<file path="src/rtl/mxint8_quantize_stream_pkg.sv">
// Shared constants for the float32 -> MXINT8 block encoder: field ranges, code points, FSM encoding.
`ifndef BLOCK_SIZE
`define BLOCK_SIZE 32
`endif

package mxint8_quantize_stream_pkg;

    localparam int unsigned FLOAT32_WIDTH        = 32;
    localparam int unsigned FLOAT32_SIGN_BIT     = 31;
    localparam int unsigned FLOAT32_EXP_MSB      = 30;
    localparam int unsigned FLOAT32_EXP_LSB      = 23;
    localparam int unsigned FLOAT32_MANT_MSB     = 22;
    localparam int unsigned FLOAT32_MANT_WIDTH   = 24;

    localparam int unsigned MXINT8_ELEMENT_WIDTH = 8;
    localparam int unsigned SCALE_WIDTH          = 8;
    localparam int unsigned MX_BLOCK_SIZE        = `BLOCK_SIZE;

    localparam logic [SCALE_WIDTH-1:0]          SCALE_NAN     = 8'hFF;
    localparam logic [MXINT8_ELEMENT_WIDTH-1:0] MXINT8_UNUSED = 8'h80;
    localparam logic [MXINT8_ELEMENT_WIDTH-1:0] MXINT8_MAX    = 8'd127;

    // Mantissa alignment: 1.6 fixed point puts the hidden bit 17 positions above the int8 LSB.
    localparam int unsigned QUANT_BASE_SHIFT     = 17;
    localparam int unsigned QUANT_ZERO_SHIFT     = 25;

    localparam logic [1:0] ST_COLLECT = 2'd0;
    localparam logic [1:0] ST_QUANT   = 2'd1;
    localparam logic [1:0] ST_OUT     = 2'd2;

endpackage

</file>
<file path="src/rtl/mxint8_quant_elem.sv">
// Combinational quantizer: one float32 against the shared block scale -> int8 element + clamp flag.
module mxint8_quant_elem
    import mxint8_quantize_stream_pkg::*;
(
    input  logic [FLOAT32_WIDTH-1:0]        i_float32,
    input  logic [SCALE_WIDTH-1:0]          i_scale,
    input  logic                            i_nan,
    output logic [MXINT8_ELEMENT_WIDTH-1:0] o_element_c,
    output logic                            o_saturated_c
);

    logic                            w_sign;
    logic [7:0]                      w_exp;
    logic [FLOAT32_MANT_WIDTH-1:0]   w_mant;
    logic [8:0]                      w_d;
    logic [7:0]                      w_pre;
    logic [MXINT8_ELEMENT_WIDTH-1:0] w_q;
    logic [MXINT8_ELEMENT_WIDTH-1:0] w_mag;

    always_comb begin
        w_sign        = i_float32[FLOAT32_SIGN_BIT];
        w_exp         = i_float32[FLOAT32_EXP_MSB:FLOAT32_EXP_LSB];
        w_mant        = {1'b1, i_float32[FLOAT32_MANT_MSB:0]};
        w_d           = 9'(QUANT_BASE_SHIFT) + 9'(i_scale) - 9'(w_exp);
        // Shift by d-1 so the rounding bit lands in bit 0; d in 17..24 keeps this within 8 bits.
        w_pre         = 8'(w_mant >> (w_d[4:0] - 5'd1));
        w_q           = 8'(w_pre[7:1]) + 8'(w_pre[0]);
        w_mag         = '0;
        o_saturated_c = 1'b0;
        o_element_c   = '0;
        if (!i_nan && (w_exp != 8'd0) && (w_exp <= i_scale) && (w_d < 9'(QUANT_ZERO_SHIFT))) begin
            if (w_q > MXINT8_MAX) begin
                w_mag         = MXINT8_MAX;
                o_saturated_c = 1'b1;
            end else begin
                w_mag = w_q;
            end
            o_element_c = w_sign ? 8'(8'd0 - w_mag) : w_mag;
        end
    end

endmodule

</file>
<file path="src/rtl/mxint8_quantize_stream.sv">
// Float32 stream -> MXINT8 block encoder: buffers a block, derives the shared scale, quantizes serially.
module mxint8_quantize_stream
    import mxint8_quantize_stream_pkg::*;
#(
    parameter int unsigned BLOCK_SIZE = MX_BLOCK_SIZE,
    parameter int unsigned CNT_WIDTH  = $clog2(BLOCK_SIZE)
) (
    input  logic                                            i_clk,
    input  logic                                            i_rst,
    input  logic [FLOAT32_WIDTH-1:0]                        i_float32,
    input  logic                                            i_valid,
    output logic                                            o_ready,
    output logic [SCALE_WIDTH-1:0]                          o_scale,
    output logic [BLOCK_SIZE-1:0][MXINT8_ELEMENT_WIDTH-1:0] o_mxint8_elements,
    output logic                                            o_valid,
    input  logic                                            i_ready,
    output logic                                            o_saturated,
    output logic                                            o_is_nan
);

    logic [1:0]                      r_state;
    logic [1:0]                      w_state_next;
    logic                            w_ready_next;
    logic                            w_valid_next;
    logic                            w_accept;
    logic                            w_handshake;
    logic                            w_last;
    logic [CNT_WIDTH-1:0]            r_idx;
    logic [7:0]                      r_max_exp;
    logic                            r_nan;
    logic [FLOAT32_WIDTH-1:0]        r_buf [BLOCK_SIZE];
    logic [7:0]                      w_exp_in;
    logic [SCALE_WIDTH-1:0]          w_scale;
    logic [MXINT8_ELEMENT_WIDTH-1:0] w_elem;
    logic                            w_elem_sat;

    assign w_last   = (r_idx == CNT_WIDTH'(BLOCK_SIZE - 1));
    assign w_exp_in = i_float32[FLOAT32_EXP_MSB:FLOAT32_EXP_LSB];
    assign w_scale  = r_nan ? SCALE_NAN : r_max_exp;

    mxint8_quant_elem u_quant_elem (
        .i_float32     (r_buf[r_idx]),
        .i_scale       (w_scale),
        .i_nan         (r_nan),
        .o_element_c   (w_elem),
        .o_saturated_c (w_elem_sat)
    );

    // State register; o_ready/o_valid registered alongside it.
    always_ff @(posedge i_clk or posedge i_rst) begin
        if (i_rst) begin
            r_state <= ST_COLLECT;
            o_ready <= 1'b1;
            o_valid <= 1'b0;
        end else begin
            r_state <= w_state_next;
            o_ready <= w_ready_next;
            o_valid <= w_valid_next;
        end
    end

    // Next state; o_valid lags entry into OUT by one cycle.
    always_comb begin
        w_state_next = r_state;
        w_accept     = 1'b0;
        w_handshake  = 1'b0;
        case (r_state)
            ST_COLLECT: begin
                w_accept = i_valid & o_ready;
                if (w_accept && w_last) w_state_next = ST_QUANT;
            end
            ST_QUANT: begin
                if (w_last) w_state_next = ST_OUT;
            end
            ST_OUT: begin
                w_handshake = o_valid & i_ready;
                if (w_handshake) w_state_next = ST_COLLECT;
            end
            default: w_state_next = ST_COLLECT;
        endcase
        w_ready_next = (w_state_next == ST_COLLECT);
        w_valid_next = (r_state == ST_OUT) && !w_handshake;
    end

    // Input word store; always written before it is read, so no reset needed.
    always_ff @(posedge i_clk) begin
        if (w_accept) r_buf[r_idx] <= i_float32;
    end

    always_ff @(posedge i_clk or posedge i_rst) begin
        if (i_rst) begin
            r_idx             <= '0;
            r_max_exp         <= '0;
            r_nan             <= 1'b0;
            o_scale           <= '0;
            o_mxint8_elements <= '0;
            o_saturated       <= 1'b0;
            o_is_nan          <= 1'b0;
        end else begin
            case (r_state)
                ST_COLLECT: begin
                    if (w_accept) begin
                        r_idx <= w_last ? '0 : CNT_WIDTH'(r_idx + 1'b1);
                        if (w_exp_in > r_max_exp) r_max_exp <= w_exp_in;
                        if (w_exp_in == 8'hFF)    r_nan     <= 1'b1;
                    end
                end
                ST_QUANT: begin
                    r_idx                    <= w_last ? '0 : CNT_WIDTH'(r_idx + 1'b1);
                    o_mxint8_elements[r_idx] <= w_elem;
                    o_scale                  <= w_scale;
                    o_is_nan                 <= r_nan;
                    if (w_elem_sat) o_saturated <= 1'b1;
                end
                ST_OUT: begin
                    if (w_handshake) begin
                        r_idx       <= '0;
                        r_max_exp   <= '0;
                        r_nan       <= 1'b0;
                        o_saturated <= 1'b0;
                        o_is_nan    <= 1'b0;
                    end
                end
                default: r_idx <= '0;
            endcase
        end
    end

endmodule

</file>
<file path="config.mk">
export PLATFORM = ihp-sg13g2
export DESIGN_NAME = mxint8_quantize_stream
export DESIGN_NICKNAME = d
export VERILOG_FILES = /design/src/rtl/mxint8_quantize_stream_pkg.sv /design/src/rtl/mxint8_quant_elem.sv /design/src/rtl/mxint8_quantize_stream.sv
export SDC_FILE = /design/constraint.sdc
export NUM_CORES = 2
export LEC_CHECK = 0
export BUFFER_PORTS_ARGS = -buffer_cell sg13g2_buf_2
export CAP_MARGIN = 0
export CORE_MARGIN = 20
export CORE_UTILIZATION = 60
export DETAILED_ROUTE_END_ITERATION = 8
export GPL_TIMING_DRIVEN = 0
export PLACE_DENSITY = 0.79
export SKIP_CTS_REPAIR_TIMING = 1
export SYNTH_ARGS = -nofsm -noshare
export SYNTH_HDL_FRONTEND = slang
export SYNTH_SLANG_ARGS = --single-unit
</file>
<file path="constraint.sdc">
create_clock -name i_clk -period 6.2 [get_ports i_clk]
set_input_delay 0.31 -clock i_clk [delete_from_list [all_inputs] [get_ports i_clk]]
set_output_delay 0.31 -clock i_clk [all_outputs]
set_load 0.01 [all_outputs]
</file>
<file path="ihp-sg13g2_excerpts/config.mk">
# From ihp-sg13g2/config.mk (excerpt)
# A value set with ?= is a default, which the design's own settings replace.
export DONT_USE_CELLS += \
sg13g2_lgcp_1 \
sg13g2_sighold \
sg13g2_slgcp_1 \
sg13g2_dfrbp_2
export CORE_MARGIN ?= 17.5
export PLACE_DENSITY ?= 0.65
export MIN_ROUTING_LAYER    ?= Metal2
export MAX_ROUTING_LAYER    ?= Metal5
</file>
<file path="ihp-sg13g2_excerpts/tech.lef">
# From ihp-sg13g2/lef/sg13g2_tech.lef (excerpt)
LAYER Metal2
  TYPE ROUTING ;
  DIRECTION VERTICAL ;
  PITCH 0.48 ;
  WIDTH 0.20 ;
END Metal2
LAYER Metal3
  TYPE ROUTING ;
  DIRECTION HORIZONTAL ;
  PITCH 0.42 ;
  WIDTH 0.20 ;
END Metal3
LAYER Metal4
  TYPE ROUTING ;
  DIRECTION VERTICAL ;
  PITCH 0.48 ;
  WIDTH 0.20 ;
END Metal4
LAYER Metal5
  TYPE ROUTING ;
  DIRECTION HORIZONTAL ;
  PITCH 0.42 ;
  WIDTH 0.20 ;
END Metal5
# From ihp-sg13g2/lef/sg13g2_stdcell.lef (excerpt)
SITE CoreSite
  CLASS CORE ;
  SIZE 0.48 BY 3.78 ;
END CoreSite
</file>
<file path="ihp-sg13g2_excerpts/setRC.tcl">
# From ihp-sg13g2/setRC.tcl (excerpt)
# kohm/um and pF/um, for estimates until the routed wires are extracted.
set_layer_rc -layer Metal2 -resistance 2.53519E-03 -capacitance 1.69121E-04
set_layer_rc -layer Metal3 -resistance 1.54329E-03 -capacitance 1.82832E-04
set_layer_rc -layer Metal4 -resistance 6.31424E-04 -capacitance 1.66454E-04
set_layer_rc -layer Metal5 -resistance 6.84051E-04 -capacitance 8.57431E-05
set_wire_rc -signal -resistance 2.07259E-03 -capacitance 1.73072E-04
set_wire_rc -clock -resistance 2.48603E-03 -capacitance 1.44812E-04
</file>
<file path="ihp-sg13g2_excerpts/cells.lib">
/* An excerpt, not the whole library; the values are those that the flow read. Cells: for some kinds
   of gate, the type with the most instances after synthesis. Some cells of the worst setup path
   after layout are included. Some of that path's arcs have their delay table, in full. Other cells,
   attributes and tables are omitted. */
/* ihp-sg13g2/lib/sg13g2_stdcell_typ_1p20V_25C.lib */
library (sg13g2_stdcell_typ_1p20V_25C) {
  delay_model : table_lookup;
  capacitive_load_unit (1,pf);
  leakage_power_unit : "1pW";
  time_unit : "1ns";
  voltage_unit : "1V";
  nom_temperature : 25;
  nom_voltage : 1.2;
  operating_conditions (sg13g2_stdcell_typ_1p20V_25C) {
    process : 1;
    temperature : 25;
    voltage : 1.2;
  }
  lu_table_template (TIMING_DELAY_7x7ds1) {
    variable_1 : input_net_transition;
    variable_2 : total_output_net_capacitance;
  }
  cell (sg13g2_dfrbpq_1) {
    area : 48.9888;
    cell_leakage_power : 510.516;
    pin (Q) {
      direction : "output";
      function : "IQ";
      max_capacitance : 0.3;
      timing () {
        related_pin : "CLK";
        timing_sense : non_unate;
        timing_type : rising_edge;
        cell_rise (TIMING_DELAY_7x7ds1) {
          index_1 ("0.0186, 0.0966, 0.174, 0.3294, 0.6408, 1.263, 2.5074");
          index_2 ("0.001, 0.0234, 0.039, 0.0648, 0.108, 0.18, 0.3");
          values ( \
            "0.156312, 0.221556, 0.264872, 0.336742, 0.456284, 0.655461, 0.98727", \
            "0.193883, 0.259702, 0.303134, 0.374646, 0.494267, 0.693571, 1.02603", \
            "0.219552, 0.28525, 0.328671, 0.400172, 0.519756, 0.718981, 1.05283", \
            "0.258003, 0.323679, 0.367198, 0.438686, 0.558207, 0.75734, 1.0894", \
            "0.313349, 0.378983, 0.422406, 0.494019, 0.613563, 0.812697, 1.14462", \
            "0.389671, 0.455303, 0.498808, 0.570266, 0.689911, 0.889149, 1.22102", \
            "0.492522, 0.55849, 0.601935, 0.673454, 0.793027, 0.992345, 1.32417" \
          );
        }
      }
    }
    pin (CLK) {
      direction : "input";
      capacitance : 0.00276968;
    }
    pin (D) {
      direction : "input";
      capacitance : 0.00141962;
    }
    pin (RESET_B) {
      direction : "input";
      capacitance : 0.00508666;
    }
    ff (IQ,IQN) {
      clear : "RESET_B'";
      clocked_on : "CLK";
      next_state : "D";
    }
  }
  cell (sg13g2_mux2_1) {
    area : 18.144;
    cell_leakage_power : 246.339;
    pin (X) {
      direction : "output";
      function : "(!S*A0)+(S*A1)";
      max_capacitance : 0.3;
    }
    pin (A0) {
      direction : "input";
      capacitance : 0.00278055;
    }
    pin (A1) {
      direction : "input";
      capacitance : 0.00288461;
    }
    pin (S) {
      direction : "input";
      capacitance : 0.00505031;
    }
  }
  cell (sg13g2_nand2_1) {
    area : 7.2576;
    cell_leakage_power : 81.2456;
    pin (Y) {
      direction : "output";
      function : "!(A*B)";
      max_capacitance : 0.3;
    }
    pin (A) {
      direction : "input";
      capacitance : 0.00288593;
    }
    pin (B) {
      direction : "input";
      capacitance : 0.00297812;
    }
  }
  cell (sg13g2_nand4_1) {
    area : 10.8864;
    pin (Y) {
      direction : "output";
      function : "!(A*B*C*D)";
      max_capacitance : 0.3;
      timing () {
        related_pin : "C";
        timing_sense : negative_unate;
        timing_type : combinational;
        cell_fall (TIMING_DELAY_7x7ds1) {
          index_1 ("0.0186, 0.0966, 0.174, 0.3294, 0.6408, 1.263, 2.5074");
          index_2 ("0.001, 0.0234, 0.039, 0.0648, 0.108, 0.18, 0.3");
          values ( \
            "0.0791897, 0.257114, 0.379621, 0.581898, 0.920276, 1.48483, 2.42468", \
            "0.10484, 0.287102, 0.410026, 0.612881, 0.951772, 1.51633, 2.45636", \
            "0.122763, 0.31317, 0.436788, 0.639716, 0.978718, 1.5433, 2.48382", \
            "0.149237, 0.359991, 0.487556, 0.692292, 1.03187, 1.59691, 2.53813", \
            "0.184844, 0.43981, 0.57861, 0.793643, 1.13878, 1.70466, 2.64554", \
            "0.231357, 0.56474, 0.728882, 0.968928, 1.3381, 1.91894, 2.86522", \
            "0.305536, 0.750595, 0.96008, 1.24848, 1.67121, 2.30329, 3.28792" \
          );
        }
      }
    }
    pin (A) {
      direction : "input";
      capacitance : 0.00287103;
    }
    pin (B) {
      direction : "input";
      capacitance : 0.00301034;
    }
    pin (C) {
      direction : "input";
      capacitance : 0.00302907;
    }
    pin (D) {
      direction : "input";
      capacitance : 0.00299934;
    }
  }
}
</file>
# Yosys cells after proc, flatten, opt, wreduce, memory -nomap -nowiden
# Memory sizes are Yosys's and may differ from the RTL's.
# Cells that the tools add are included.
# word_totals
ff_bits,284
ramBits,1024
wordCells,117
n_memories,1
# mem_list
name,words,width,read_ports,rd_clocked_by_memory_dff,write_ports,line,rtl
r_buf,32,32,1,0,1,mxint8_quantize_stream.sv:31,logic [FLOAT32_WIDTH-1:0] r_buf [BLOCK_SIZE];
# op_classes
n_addsub,6
order_cmp,6
eq_ne,9
n_shift,1
mux,33
n_bitwise,2
n_reduce_logical,18
# ops
op,count
$bwmux 256,1
$mux 8,9
$demux 8 s5,1
$shr 24x5->8,1
$pmux 8 s2,1
$mux 5,3
$pmux 5 s3,1
$mux 1,10
$add 5x8->9 const A,1
$lt 9x5->1 const B,1
$sub 9x8->9,1
$add 7x1->8,1
$eq 8x8->1 const B,1
$gt 8x7->1 const B,1
$gt 8x8->1,1
$le 8x8->1,1
$ne 2x2->1 const B,4
$reduce_and 4->1,2
$reduce_bool 8->1,1
$sub 1x8->8 const A,1
$logic_and 1x1->1,6
$lt 5x6->1 const B,1
$mux 2,3
$pmux 1 s2,3
other kinds (14),19

# Logic depth before layout (Yosys ltp)
# logic_depth
depth_word,13
ltp_mapped,27
mapped_depth_nobuf,15

# Hierarchy
# Synthesis repeated with hierarchy kept, for this count alone.
# unflattened
cells_unflattened,4009
area_unflattened_um2,112066.8
# modules_own_cells
module,n_inst,cells_per_inst,area_each_um2,seq_area_each_um2
mxint8_quantize_stream,1,3692,108162.4,64077.4
mxint8_quant_elem,1,317,3904.4,0.0

# Least setup slack after synthesis
# No wires, ideal clock.
# synth_path
kind,register to register
from,register r_idx[1]
to,register o_mxint8_elements[106] in the netlist's numbering
setup_time_ns,0.130
t_arrival_ns,3.120
required_ns,6.070
slack_ns,2.950
path_stages_with_launch,26
path_buffers,11
synth_period_minus_slack_ns,3.250
path_cell_list,dfrbpq_1 buf_16 buf_16 buf_8 mux2_1 nand3_1 nand4_1 nor4_1 buf_4 xnor2_1 buf_2 xnor2_1 buf_1 buf_2 mux2_1 a21o_1 a21o_1 a221oi_1 buf_8 nand4_1 buf_4 a221oi_1 o21ai_1 buf_8 buf_16 o21ai_1
# synth_between
elab_chain_cells,12
word_cells_on_any_way,23
# synth_rtl
element,line,rtl
"start, declared",mxint8_quantize_stream.sv:28,logic [CNT_WIDTH-1:0] r_idx;
"start signal, assigned",mxint8_quantize_stream.sv:103,r_idx <= w_last ? '0 : CNT_WIDTH'(r_idx + 1'b1);
"start signal, assigned",mxint8_quantize_stream.sv:109,r_idx <= w_last ? '0 : CNT_WIDTH'(r_idx + 1'b1);
$mem_v2 32x32,-,
$sub 9x8->9,mxint8_quant_elem.sv:24,w_d = 9'(QUANT_BASE_SHIFT) + 9'(i_scale) - 9'(w_exp);
$sub 5x1->5,mxint8_quant_elem.sv:26,w_pre = 8'(w_mant >> (w_d[4:0] - 5'd1));
$shr 24x5->8,mxint8_quant_elem.sv:26,
$add 7x1->8,mxint8_quant_elem.sv:27,w_q = 8'(w_pre[7:1]) + 8'(w_pre[0]);
$gt 8x7->1,mxint8_quant_elem.sv:32,if (w_q > MXINT8_MAX) begin
$mux 8,mxint8_quant_elem.sv:32,
$mux 8,mxint8_quant_elem.sv:31,if (!i_nan && (w_exp != 8'd0) && (w_exp <= i_scale) && (w_d < 9'(QUANT_ZERO_SHIFT))) begin
$sub 1x8->8,mxint8_quant_elem.sv:38,o_element_c = w_sign ? 8'(8'd0 - w_mag) : w_mag;
$mux 8,mxint8_quant_elem.sv:38,
$mux 8,mxint8_quant_elem.sv:31,
$bwmux 256 *,mxint8_quantize_stream.sv:110,o_mxint8_elements[r_idx] <= w_elem;
"end signal, assigned by index",mxint8_quantize_stream.sv:110,
"end, declared",mxint8_quantize_stream.sv:14,"output logic [BLOCK_SIZE-1:0][MXINT8_ELEMENT_WIDTH-1:0] o_mxint8_elements,"
# Every way passes the cells marked *; elsewhere a longest branch is shown, timed or not. The select of a mux whose other input is x is not followed.
# A chain may end at the register's enable or synchronous reset.

# Worst setup path in the final report
# layout_path
from,register r_idx[1]
to,register o_mxint8_elements[73] in the netlist's numbering
# Same word-level chain as after synthesis.

# Use of the excerpt's cells after synthesis
# synth_cells_by_type
cell_type,count,area_um2
dfrbpq_1,1308,64077.4
mux2_1,1080,19595.5
nand2_1,483,3505.4
nand4_1,42,457.2
other types (30),1702,22269.7
total,4615,109905.2

# Cell delays on the worst setup path of the routed design
# With extracted wires. A load is pins plus wire; the timer also models wire resistance, so a delay can differ from the table's value at that load.
# layout_path_start
kind,register to register
launch_clk_at_ns,0.4221
# layout_arcs
cell_type,arc,edges,input_wire_delay_ns,input_transition_ns,load_cap_pF,cell_delay_ns,t_out_ns
dfrbpq_1,CLK to Q,rise to rise,0.0000,0.0243,0.0191,0.2117,0.6338
buf_16,A to X,rise to rise,0.0003,0.0852,0.0916,0.1056,0.7397
buf_16,A to X,rise to rise,0.0018,0.0379,0.0162,0.0683,0.8098
buf_1,A to X,rise to rise,0.0001,0.0190,0.0875,0.2920,1.1019
buf_8,A to X,rise to rise,0.0041,0.3590,0.0303,0.1711,1.2771
buf_2,A to X,rise to rise,0.0010,0.0429,0.0164,0.0912,1.3693
buf_1,A to X,rise to rise,0.0002,0.0441,0.0744,0.2660,1.6356
buf_4,A to X,rise to rise,0.0043,0.3067,0.0348,0.2098,1.8497
buf_1,A to X,rise to rise,0.0005,0.0603,0.0829,0.2976,2.1478
buf_4,A to X,rise to rise,0.0041,0.3407,0.0586,0.2395,2.3914
buf_2,A to X,rise to rise,0.0019,0.0829,0.0888,0.2159,2.6091
buf_4,A to X,rise to rise,0.0011,0.1862,0.0486,0.1854,2.7956
(+8 left out),-,-,-,-,-,-,-
a21o_1,A2 to X,fall to fall,0.0002,0.0661,0.0119,0.1511,4.5430
a221oi_1,A2 to Y,fall to rise,0.0001,0.0539,0.0104,0.2164,4.7595
buf_8,A to X,rise to rise,0.0001,0.1912,0.0136,0.1274,4.8870
buf_1,A to X,rise to rise,0.0002,0.0288,0.0404,0.1670,5.0542
nand4_1,C to Y,rise to fall,0.0002,0.1695,0.0043,0.1496,5.2039
buf_4,A to X,fall to fall,0.0000,0.0966,0.0271,0.1180,5.3220
a221oi_1,A2 to Y,fall to rise,0.0003,0.0363,0.0067,0.1762,5.4985
o21ai_1,A2 to Y,rise to fall,0.0001,0.1508,0.0097,0.1170,5.6156
buf_8,A to X,fall to fall,0.0001,0.0788,0.0902,0.1223,5.7380
buf_16,A to X,fall to fall,0.0032,0.0501,0.0302,0.0832,5.8243
buf_1,A to X,fall to fall,0.0004,0.0225,0.0671,0.2057,6.0305
o21ai_1,A1 to Y,fall to rise,0.0001,0.2113,0.0041,0.1445,6.1751
# layout_capture
t_arrival_ns,6.1751
required_ns,6.4836
slack_ns,0.3085

==> flow_summary.toml <==
[die]
start_util_pct = 60.7
ios = 304
dieHeight_microns = 468
die_w_microns = 468
dieArea_sq_mm = 0.219
num_rows = 112
fp.coreArea_sq_mm = 0.181
nWellTaps = 0

[synth]
syn_inst = 4615
netlist_area_sq_mm = 0.110
ys_warn_count = 1
ys_seq_area_share_pct = 58.3
ys_seq_elements = 1308
synth-main-ff-cell = "dfrbpq_1"
synth_area_per_cell_sq_um = 23.8
synth.distinct_cells = 34

[power]
p_leak_nw = 4060
p_per_area_mw_per_mm2 = 261
swShare_pct = 25.2
p_sw_w = 0.00876
vdd_drop_max_mv = 16.4
p_clk_share_pct = 22.2
comb_power_share_pct = 30.9
p_seq_share_pct = 46.9
intPower_w = 0.0259

[place]
placed_cells = 6370
dp_hpwl_microns = 213000
gp_congestion = 0.479
port_buffers = 272

[setup_path]
crit_type = "flip-flop to flip-flop"
end_kind = "flip-flop"
crit_top_cell = "buf_1"
crit_arrival_ps = 6180
cpPeakStageDelay_ps = 310
crit_slowest_cell = "buf_1"
start_kind = "flip-flop"
critPathRequiredTime_ps = 6480
path_max_fanout = 8

[worst_hold_path]
hold_class = "input port to flip-flop"

[timing]
fin_worst_hold_slack_ps = 105
drv_fanout = 1
rsz0062_at_grt = "no"
maxSlewHeadroom_pct = 73.6
hold_viol = 0
setup_violations = 0
finClkSkew_ps = 14.4
period_share_pct = 95.0
period_needed_ps = 5890
slew_viol_final = 0
timing.fmax_mhz = 170
worst_pin_slew_ps = 662

[grt]
grt_pass1_vias = 43900
grtUsageTotal_pct = 15.8
grt_pass1_wl_microns = 386000
grt_overflow = 0
grt_max_degree = 17
antenna_found_initial = 5

[routing]
top_layer_used = "Metal5"
drtIter0Drc = 3094
post_drt_wl_per_cell_microns = 42.0
route.detailed.drc = 0
route.metal3.wl_microns = 132000
metal4_length_microns = 16700
drtPass1Iterations = 5
route.layer.metal2.wl_microns = 127000
vias_per_cell = 6.64
postRouteAntennaNets = 0
totalWireLength_microns = 277000
vias = 43800

[status]
status = "complete, but fails checks"
violations = "fanout limit"

[clocking]
cts_tree = "built"
cts_sinks = 1308
path_clk_slew_ps = 20
cts_buffers = 213
clk_latency_ps = 430
root_buffer = "buf_16"
htree_levels = 5
cts_buffer_depth = 4

[finish]
final_cell_mix = "1308 x dfrbpq_1, 1080 x mux2_1, 1024 x tiehi"
finalNetCount = 6625
instances_no_fill = 6593
syn_to_final_growth_pct = 21.1
n_fill_cell = 7022
drive_gt1_share_pct = 9.48
finish.utilization_pct = 73.5
final_common_cell = "dfrbpq_1"

[run]
max_cap_viol_count = 0
==> cell usage after synthesis, types with 15 or more instances <==
library cell / instances / area share (%)
mux2_1: 1080 / 18
nor3_1: 22 / 0.18
buf_8: 20 / 0.43
buf_2: 53 / 0.44
nor2b_1: 17 / 0.14
nand3_1: 117 / 0.97
a221oi_1: 16 / 0.21
buf_1: 444 / 2.9
buf_16: 15 / 0.62
dfrbpq_1: 1308 / 58
buf_4: 33 / 0.44
o21ai_1: 406 / 3.4
nor2_1: 56 / 0.37
mux4_1: 212 / 7.3
and4_1: 27 / 0.36
inv_1: 33 / 0.16
nand4_1: 42 / 0.42
xnor2_1: 20 / 0.26
a21oi_1: 32 / 0.26
nand2_1: 483 / 3.2
a22oi_1: 103 / 1.0
==> routing by layer <==
metal	global-route usage [%]	vias to the layer above
Metal5	0.104	-
Metal4	1.08	52
Metal3	27.3	1920
Metal2	35.6	21100
Metal1	-	20700
==> power groups by stage <==
stage | clock network (W) | registers [W] | logic [W]
6_report | 0.00769 | 0.0163 | 0.0107
4_1_cts | 0.00764 | 0.0163 | 0.0105
5_1_grt | 0.00794 | 0.0164 | 0.0113
3_5_place_dp | 0 | 0.0163 | 0.0104
2_1_floorplan | 0 | 0.0160 | 0.00769
3_3_place_gp | 0 | 0.0163 | 0.00981
==> area by class of cell <==
class                           instances  area (sq um)  share of cell area [%]
Clock buffer                          217          9840                    7.40
Antenna cell                            1          5.44                 0.00409
Timing Repair Buffer                  736          5870                    4.41
Clock inverter                          1          10.9                 0.00818
Inverter                               34           187                   0.140
Sequential cell                      1308         64100                    48.2
Buffer                                565          5330                    4.01
Multi-Input combinational cell       2707         40300                    30.3
Tie cell                             1024          7430                    5.59
==> critical path, delay by kind of cell (launching register included) <==
family	cells	cell delay, ps
flops	1	210
simple gates	2	350
buf+inv	20	3700
compound gates	6	900
mux	3	580
==> through the flow <==
step	area [sq um]	setup slack, ps	TNS, ps	power [W]
6_report	133000	308	0	0.0347
4_1_cts	133000	95.7	0	0.0344
5_1_grt	133000	11.2	0	0.0357
2_1_floorplan	117000	890	0	0.0237
3_3_place_gp	120000	-883	-204250	0.0261
3_5_place_dp	123000	161	0	0.0267
==> sequential cells by signal, summed over array words and instances, names as in the netlist <==
name               flops
r_buf               1024
o_mxint8_elements    256
o_scale                8
r_max_exp              8
r_idx                  5
r_state                2
o_is_nan               1
o_ready                1
o_saturated            1
o_valid                1
r_nan                  1
==> final timing paths <==
| path | to | slack [ps] | depth (start not counted) | from |
|---|---|---|---|---|
| setup / recovery | o_mxint8_elements[73]$_DFFE_PP0P_ | 310 | 31 | r_idx[1]$_DFFE_PP0P_ |
| hold / removal | r_max_exp[2]$_DFFE_PP0P_ | 100 | 3 | i_float32[25] |
| setup reg to reg | o_mxint8_elements[73]$_DFFE_PP0P_ | 310 | 31 | r_idx[1]$_DFFE_PP0P_ |
| hold reg to reg | o_mxint8_elements[225]$_DFFE_PP0P_ | 280 | 2 | o_mxint8_elements[225]$_DFFE_PP0P_ |
| max in group asynchronous | o_mxint8_elements[183]$_DFFE_PP0P_ | 4850 | 7 | i_rst |
| min in group asynchronous | r_max_exp[1]$_DFFE_PP0P_ | 520 | 4 | i_rst |
==> logic make-up (layout without fill, tap and decap cells) <==
family / count (synthesis) / in the layout / synth area share (%)
DFF: 1308 / 1308 / 58.3
AOI/OAI and AO/OA: 566 / 566 / 4.95
and+or+nand+nor: 826 / 826 / 6.24
xor gates and xnor gates: 23 / 23 / 0.304
muxes: 1292 / 1292 / 25.2
buffers and inverters: 599 / 1553 / 5.02
other: 1 / 1025 / 0.00660
Power figures use the tool's default switching activity.
